File: src/rtl/clk_rst_seq.sv
// Power-up reset sequencer: PLL reset, filtered lock acceptance, chip reset stretch,
// staggered per-channel reset release and per-channel clock-enable dividers.
module clk_rst_seq #(
    parameter int unsigned CH_NUM      = 4,
    parameter int unsigned PLL_RST_CYC = 4,
    parameter int unsigned LOCK_FILT   = 4,
    parameter int unsigned STRETCH     = 16,
    parameter int unsigned STAGGER     = 8,
    parameter int unsigned DIV_W       = 8
) (
    input  logic                    clk,
    input  logic                    reset,
    input  logic                    reset_sw,
    input  logic                    locked,
    input  logic                    lock_clr,
    input  logic [CH_NUM*DIV_W-1:0] div,
    output logic                    pll_reset,
    output logic                    chip_reset,
    output logic [CH_NUM-1:0]       ch_reset,
    output logic [CH_NUM-1:0]       ch_en,
    output logic                    lock_lost,
    output logic [7:0]              lost_cnt
);
    localparam int unsigned CNT_W  = 16;
    localparam int unsigned LOST_W = 8;

    typedef enum logic [2:0] {
        S_PLL_RST   = 3'd0,
        S_WAIT_LOCK = 3'd1,
        S_STRETCH   = 3'd2,
        S_RELEASE   = 3'd3,
        S_RUN       = 3'd4
    } state_t;

    state_t            state;
    logic [CNT_W-1:0]  cnt;
    logic [1:0]        sw_sync;
    logic [1:0]        lk_sync;
    logic              reset_sw_s;
    logic              locked_s;
    logic              lock_drop;
    logic [CH_NUM-1:0] rel_now;
    logic [CH_NUM-1:0] ch_hold;
    logic [DIV_W-1:0]  dcnt [CH_NUM];

    // Two-flop synchronisers for the asynchronous switch and lock inputs.
    always_ff @(posedge clk) begin
        if (reset) begin
            sw_sync <= '0;
            lk_sync <= '0;
        end else begin
            sw_sync <= {sw_sync[0], reset_sw};
            lk_sync <= {lk_sync[0], locked};
        end
    end

    assign reset_sw_s = sw_sync[1];
    assign locked_s   = lk_sync[1];

    // Channels released on this edge, and channels that will be held in reset after it.
    always_comb begin
        rel_now   = '0;
        lock_drop = ~reset_sw_s & ~locked_s &
                    ((state == S_STRETCH) || (state == S_RELEASE) || (state == S_RUN));
        for (int k = 0; k < int'(CH_NUM); k++) begin
            rel_now[k] = (state == S_RELEASE) &&
                         (cnt + CNT_W'(1) == CNT_W'(STAGGER * (k + 1)));
        end
        ch_hold = (reset || reset_sw_s || lock_drop) ? '1 : (ch_reset & ~rel_now);
    end

    // Sequencing FSM; cnt is the phase timer, reused as the lock filter in WAIT_LOCK.
    always_ff @(posedge clk) begin
        if (reset) begin
            state      <= S_PLL_RST;
            cnt        <= '0;
            pll_reset  <= 1'b1;
            chip_reset <= 1'b1;
            ch_reset   <= '1;
            lock_lost  <= 1'b0;
            lost_cnt   <= '0;
        end else begin
            if (lock_clr) begin
                lock_lost <= 1'b0;
            end
            if (reset_sw_s) begin
                state      <= S_PLL_RST;
                cnt        <= '0;
                pll_reset  <= 1'b1;
                chip_reset <= 1'b1;
                ch_reset   <= '1;
            end else if (lock_drop) begin
                state      <= S_WAIT_LOCK;
                cnt        <= '0;
                chip_reset <= 1'b1;
                ch_reset   <= '1;
                lock_lost  <= 1'b1;
                if (lost_cnt != '1) begin
                    lost_cnt <= lost_cnt + LOST_W'(1);
                end
            end else begin
                case (state)
                    S_PLL_RST: begin
                        if (cnt == CNT_W'(PLL_RST_CYC)) begin
                            state     <= S_WAIT_LOCK;
                            cnt       <= '0;
                            pll_reset <= 1'b0;
                        end else begin
                            cnt <= cnt + CNT_W'(1);
                        end
                    end
                    S_WAIT_LOCK: begin
                        if (!locked_s) begin
                            cnt <= '0;
                        end else if (cnt + CNT_W'(1) == CNT_W'(LOCK_FILT)) begin
                            state <= S_STRETCH;
                            cnt   <= '0;
                        end else begin
                            cnt <= cnt + CNT_W'(1);
                        end
                    end
                    S_STRETCH: begin
                        if (cnt + CNT_W'(1) == CNT_W'(STRETCH)) begin
                            state      <= S_RELEASE;
                            cnt        <= '0;
                            chip_reset <= 1'b0;
                        end else begin
                            cnt <= cnt + CNT_W'(1);
                        end
                    end
                    S_RELEASE: begin
                        cnt      <= cnt + CNT_W'(1);
                        ch_reset <= ch_reset & ~rel_now;
                        if (rel_now[CH_NUM-1]) begin
                            state <= S_RUN;
                        end
                    end
                    S_RUN: begin
                        state <= S_RUN;
                    end
                    default: begin
                        state <= S_PLL_RST;
                        cnt   <= '0;
                    end
                endcase
            end
        end
    end

    // Per-channel dividers, gated by the reset value the channel will have after this edge.
    always_ff @(posedge clk) begin
        for (int k = 0; k < int'(CH_NUM); k++) begin
            if (ch_hold[k]) begin
                dcnt[k]  <= '0;
                ch_en[k] <= 1'b0;
            end else if (dcnt[k] >= div[k*DIV_W +: DIV_W]) begin
                dcnt[k]  <= '0;
                ch_en[k] <= 1'b1;
            end else begin
                dcnt[k]  <= dcnt[k] + DIV_W'(1);
                ch_en[k] <= 1'b0;
            end
        end
    end

endmodule

File: config.mk
export PLATFORM = ihp-sg13g2
export DESIGN_NAME = clk_rst_seq
export DESIGN_NICKNAME = d
export VERILOG_FILES = /design/src/rtl/clk_rst_seq.sv
export SDC_FILE = /design/constraint.sdc
export NUM_CORES = 1
export LEC_CHECK = 0
export ABC_AREA = 1
export BUFFER_PORTS_ARGS = -buffer_cell sg13g2_buf_4
export CAP_MARGIN = 10
export CORE_UTILIZATION = 54
export DETAILED_ROUTE_END_ITERATION = 7
export HOLD_SLACK_MARGIN = 0.06
export PLACE_DENSITY = 0.78
export SLEW_MARGIN = 25
export SYNTH_ARGS = -nofsm -noshare
export SYNTH_HDL_FRONTEND = slang
export SYNTH_SLANG_ARGS = --single-unit
File: constraint.sdc
create_clock -name clk -period 2.3 [get_ports clk]
set_input_delay 0.46 -clock clk [delete_from_list [all_inputs] [get_ports clk]]
set_output_delay 0.46 -clock clk [all_outputs]
set_load 0.02 [all_outputs]
Word-level counts from Yosys, hierarchy flattened
Memory sizes are Yosys's and may differ from the RTL's.
Index checks and enable logic that the tools add are counted.
- add/sub/neg operators: 6
- $lt $le $gt $ge: 4
- equal/unequal tests: 21
- muxes and demuxes: 56
- bitwise gates (word level): 15
- reduce and logical (&&, ||, !) cells: 16
- operators with widths (kind ; number):
    16-bit case mux with 5 select lines ; 1
    16-bit two-way mux ; 4
    8-bit two-way mux ; 8
    8-bit by 1-bit adder with 8-bit output, second input constant ; 5
    1-bit two-way mux ; 36
    16-bit by 3-bit == test with 1-bit output, second input constant ; 2
    16-bit by 5-bit == test with 1-bit output, second input constant ; 2
    8-bit >= comparator ; 4
    16-bit by 1-bit adder with 16-bit output, second input constant ; 1
    16-bit by 4-bit == test with 1-bit output, second input constant ; 1
    16-bit by 6-bit == test with 1-bit output, second input constant ; 1
    3-bit two-way mux ; 5
    3-bit case mux with 5 select lines ; 1
    3-bit inequality test, second input constant ; 4
    5-bit AND reduction ; 2
    2-bit inequality test, second input constant ; 4
    8-bit inequality test, second input constant ; 1
    1-bit OR ; 8
    3-bit by 2-bit == test with 1-bit output, second input constant ; 2
    3-bit AND reduction ; 2
    4-bit bitwise AND ; 1
    1-bit logical AND ; 4
    1-bit logical OR ; 4
    4-bit two-way mux ; 1
    other kinds (11) ; 14
- flip-flop bits (word level): 42
- memory bits (writable): 32
- output and inout bits: 19
- logic and storage cells: 130
- memories kept: 1
- memories (name ; words ; width ; read ports ; clocked after memory_dff ; write ports ; line ; text):
    dcnt ; 4 ; 8 ; 4 ; 0 ; 4 ; 44 ; logic [DIV_W-1:0] dcnt [CH_NUM];

Logic depth before layout (Yosys ltp)
- depth after elaboration: 10
- depth in mapped cells: 21
- depth with buffers taken out: 20

Least setup slack after synthesis
OpenSTA, ideal clock, no wires.
- path type: register -> register
- start point: register cnt[0]
- end point: memory dcnt[1][1]
- setup time: 0.125 ns
- arrival: 1.792 ns
- required time: 2.175 ns
- slack: 0.382 ns
- cell stages (with the launch flop): 16
- buffers on the path: 2
- period minus slack after synthesis: 1.918 ns
- path through: dfrbpq_1 nand2_2 nor3_2 nand4_1 nor3_2 nand4_1 buf_4 xnor2_1 nor2_1 nand2_1 nor2_2 nand3_1 o21ai_1 nand3_1 buf_4 nor3_2
- RTL lines (what ; line ; text):
    start, declared ; 36 ; logic [CNT_W-1:0] cnt;
    start signal, assigned ; 109 ; cnt <= cnt + CNT_W'(1);
    start signal, assigned ; 119 ; cnt <= cnt + CNT_W'(1);
    start signal, assigned ; 128 ; cnt <= cnt + CNT_W'(1);
    end, declared ; 44 ;

==> flow_summary.toml <==
[clock_network]
insertion_delay_ns = 0.33
cts_buffer_depth = 2
cts_buffers = 17
cts_tree = "done"
clkSinkCount = 74
root_buffer = "buf_4"
clk_pin_slew_ns = 0.03
htree_levels = 4
cts_hold_buf = 0

[route]
wl_metal3_mm = 4.63
first_iter_violations = 169
ant_nets = 0
drc = 0
wirelength_mm = 12.3
metal2_length_mm = 7.10
firstDrtPassIters = 4
via_count = 3591
wl_per_cell_um = 18.0
viasPerCell = 5.27
wl_metal4_um = 570

[placement]
hpwl_mm = 9.69
pre_cts_ws_ns = 0.143
gp_congestion = 0.505
portBuffers = 55

[worst_setup_path]
crit_fanout = 7
worstPathArrival_ns = 2.34
crit_required_ns = 2.47
startpoint_type = "flip-flop"
endpoint_kind = "flip-flop"
cp_top_family = "simple AND/OR/NAND/NOR gates"
critPathBufInv = 2
cp_slowest_cell = "dfrbpq_2"
path_cells = "nand2_2, nor3_2, nand4_1, nor3_2, nand4_1, buf_1, nor3_2, xnor2_1, nor2_2, nand2_1, nor2_2, nand2_1, nand2_1, nand2_2, buf_1, nor4_1"
slowest_delay_ns = 0.21
path_class = "flip-flop to flip-flop"

[timing]
fin_tns_setup_ns = 0
hold_viol_final = 0
setup_viol = 0
slew_headroom = 0.822
fin_crit_sh = 0.946
fanout_violations = 1
fmax_mhz = 460
postLayoutSetupSlackWorst_ns = 0.125
tightest_slew_ns = 0.445
skew_ns = 0.00720
min_period_ns = 2.18
slew_viol_final = 0

[floorplanning]
n_tap_cell = 0
initial_core_util = 0.555
dieWidth_um = 151
core_area_sq_um = 13100
die_h_um = 151
num_rows = 30
die-area_sq_um = 22800
ioPinCount = 56

[global_route]
grt_pass1_wl_mm = 20.3
grt_pass1_vias = 3567
track_usage = 0.0767
grt_overflow = 0
grt_max_degree = 17
antenna_found_initial = 0

[synthesis]
yosysWarnings = 1
synth_top_cells_by_area = "dfrbpq_1 (50%), nor2_1 (7.9%), nand2_1 (7.4%)"
synth_top_area_frac = 0.500
synth_cell_types = 26
synth.avg_cell_area_sq_um = 14.0
ys.flop_type = "dfrbpq_1"
syn_area_sq_um = 7260
syn_inst = 519
synth_top_cell_by_area = "dfrbpq_1"
ys_ff_latch = 74
seq_area_frac_synth = 0.500

[outcome]
outcome = "complete, but fails checks"
violations = "fanout limit"

[power]
power_density_nw_per_um2 = 329
finalPower_mw = 2.99
peakVddDrop_mv = 11.9
leakage_nw = 291

[min_path]
hold_class = "flip-flop to flip-flop"

[cells_and_area]
antenna_cells = 0
area_growth_pct = 25.5
drive_above_1_share = 0.138
finalNetCount = 715

[job]
maxCapViolCount = 0
## report_power, final
group	internal (mW)	switching, mW
logic	0.119	0.197
clock network	0.531	0.334
registers	1.79	0.0266
total	2.44	0.557
## metal layers
metal	part of all wire	up-vias	GRT usage
Metal5	0	-	0
Metal4	0.046	0	0
Metal3	0.38	109	0.113
Metal2	0.58	1509	0.204
Metal1	-	1973	-
## cell usage in the layout, fill, tap and decap left out, drive strengths merged
master / Yosys / routed
a22oi: 22 / 22
or2: 1 / 1
a21oi: 22 / 22
xnor2: 9 / 9
nand4: 5 / 5
nor2b: 8 / 8
nor3: 37 / 37
nor2: 82 / 82
nand3b: 1 / 1
nand2b: 10 / 10
inv: 89 / 95
nand2: 77 / 77
buf: 15 / 99
nand3: 23 / 23
a21o: 1 / 1
tiehi: 1 / 74
xor2: 2 / 2
dfrbpq: 74 / 74
nor4: 8 / 8
o21ai: 30 / 30
and2: 2 / 2
## per-stage QoR
stage,cell area (sq um),hold WS [ns],instances,util
floorplan,7790,0.246,592,-
CTS,8980,0.257,668,0.687
finish,9100,0.256,682,0.697
global placement,8550,0.248,645,0.655
detailed placement,8550,0.249,645,0.655
global route,9100,0.248,682,0.697
## area by class of cell
type / count / area, sq um
tie cells: 74 / 537
clock inverters: 6 / 32.7
multi-input cells: 340 / 3020
clock buffers: 17 / 392
repair buffers: 82 / 1000
fillers: 656 / 3960
flip-flops and latches: 74 / 3630
inverters: 89 / 486
## final timing paths
| path | cells after the start | slack, ns | endpoint | start |
|---|---|---|---|---|
| worst max-delay path | 16 | 0.12 | dcnt[2][2] | cnt[0] |
| worst min-delay path | 1 | 0.26 | sw_sync[1] | sw_sync[0] |
| worst max register to register | 16 | 0.12 | dcnt[2][2] | cnt[0] |
| worst min register to register | 1 | 0.26 | sw_sync[1] | sw_sync[0] |
## cell usage after synthesis (8+ instances only)
cell and instances:
buf_1 12, nand2b_1 10, a22oi_1 22, nor4_1 8, nor3_2 9, nand3_1 23, inv_1 89, nand2_1 74
o21ai_1 30, nor2b_1 8, a21oi_1 22, nor3_1 28, xnor2_1 9, nor2_1 79, dfrbpq_1 74
## state kept, by name (all words and copies together), names as in the netlist
signal      cells
ch_en           4
ch_reset        4
chip_reset      1
cnt            16
dcnt           32
lk_sync         2
lock_lost       1
lost_cnt        8
pll_reset       1
state           3
sw_sync         2
## timing repair
| action | in CTS | in global routing |
|---|---|---|
| gates resized for setup | 0 | 7 |
| setup buffers | 0 | 15 |
| endpoints found under the setup margin | 0 | 33 |
## kinds of logic (layout without fill, tap and decap cells)
kind of cell	Yosys count	in the layout	synth area share
flops	74	74	0.500
buf+inv	104	194	0.0840
simple gates	254	254	0.294
other cells	1	74	0.00100
compound gates	75	75	0.0997
xor+xnor	11	11	0.0220
Power figures use the tool's default switching activity.
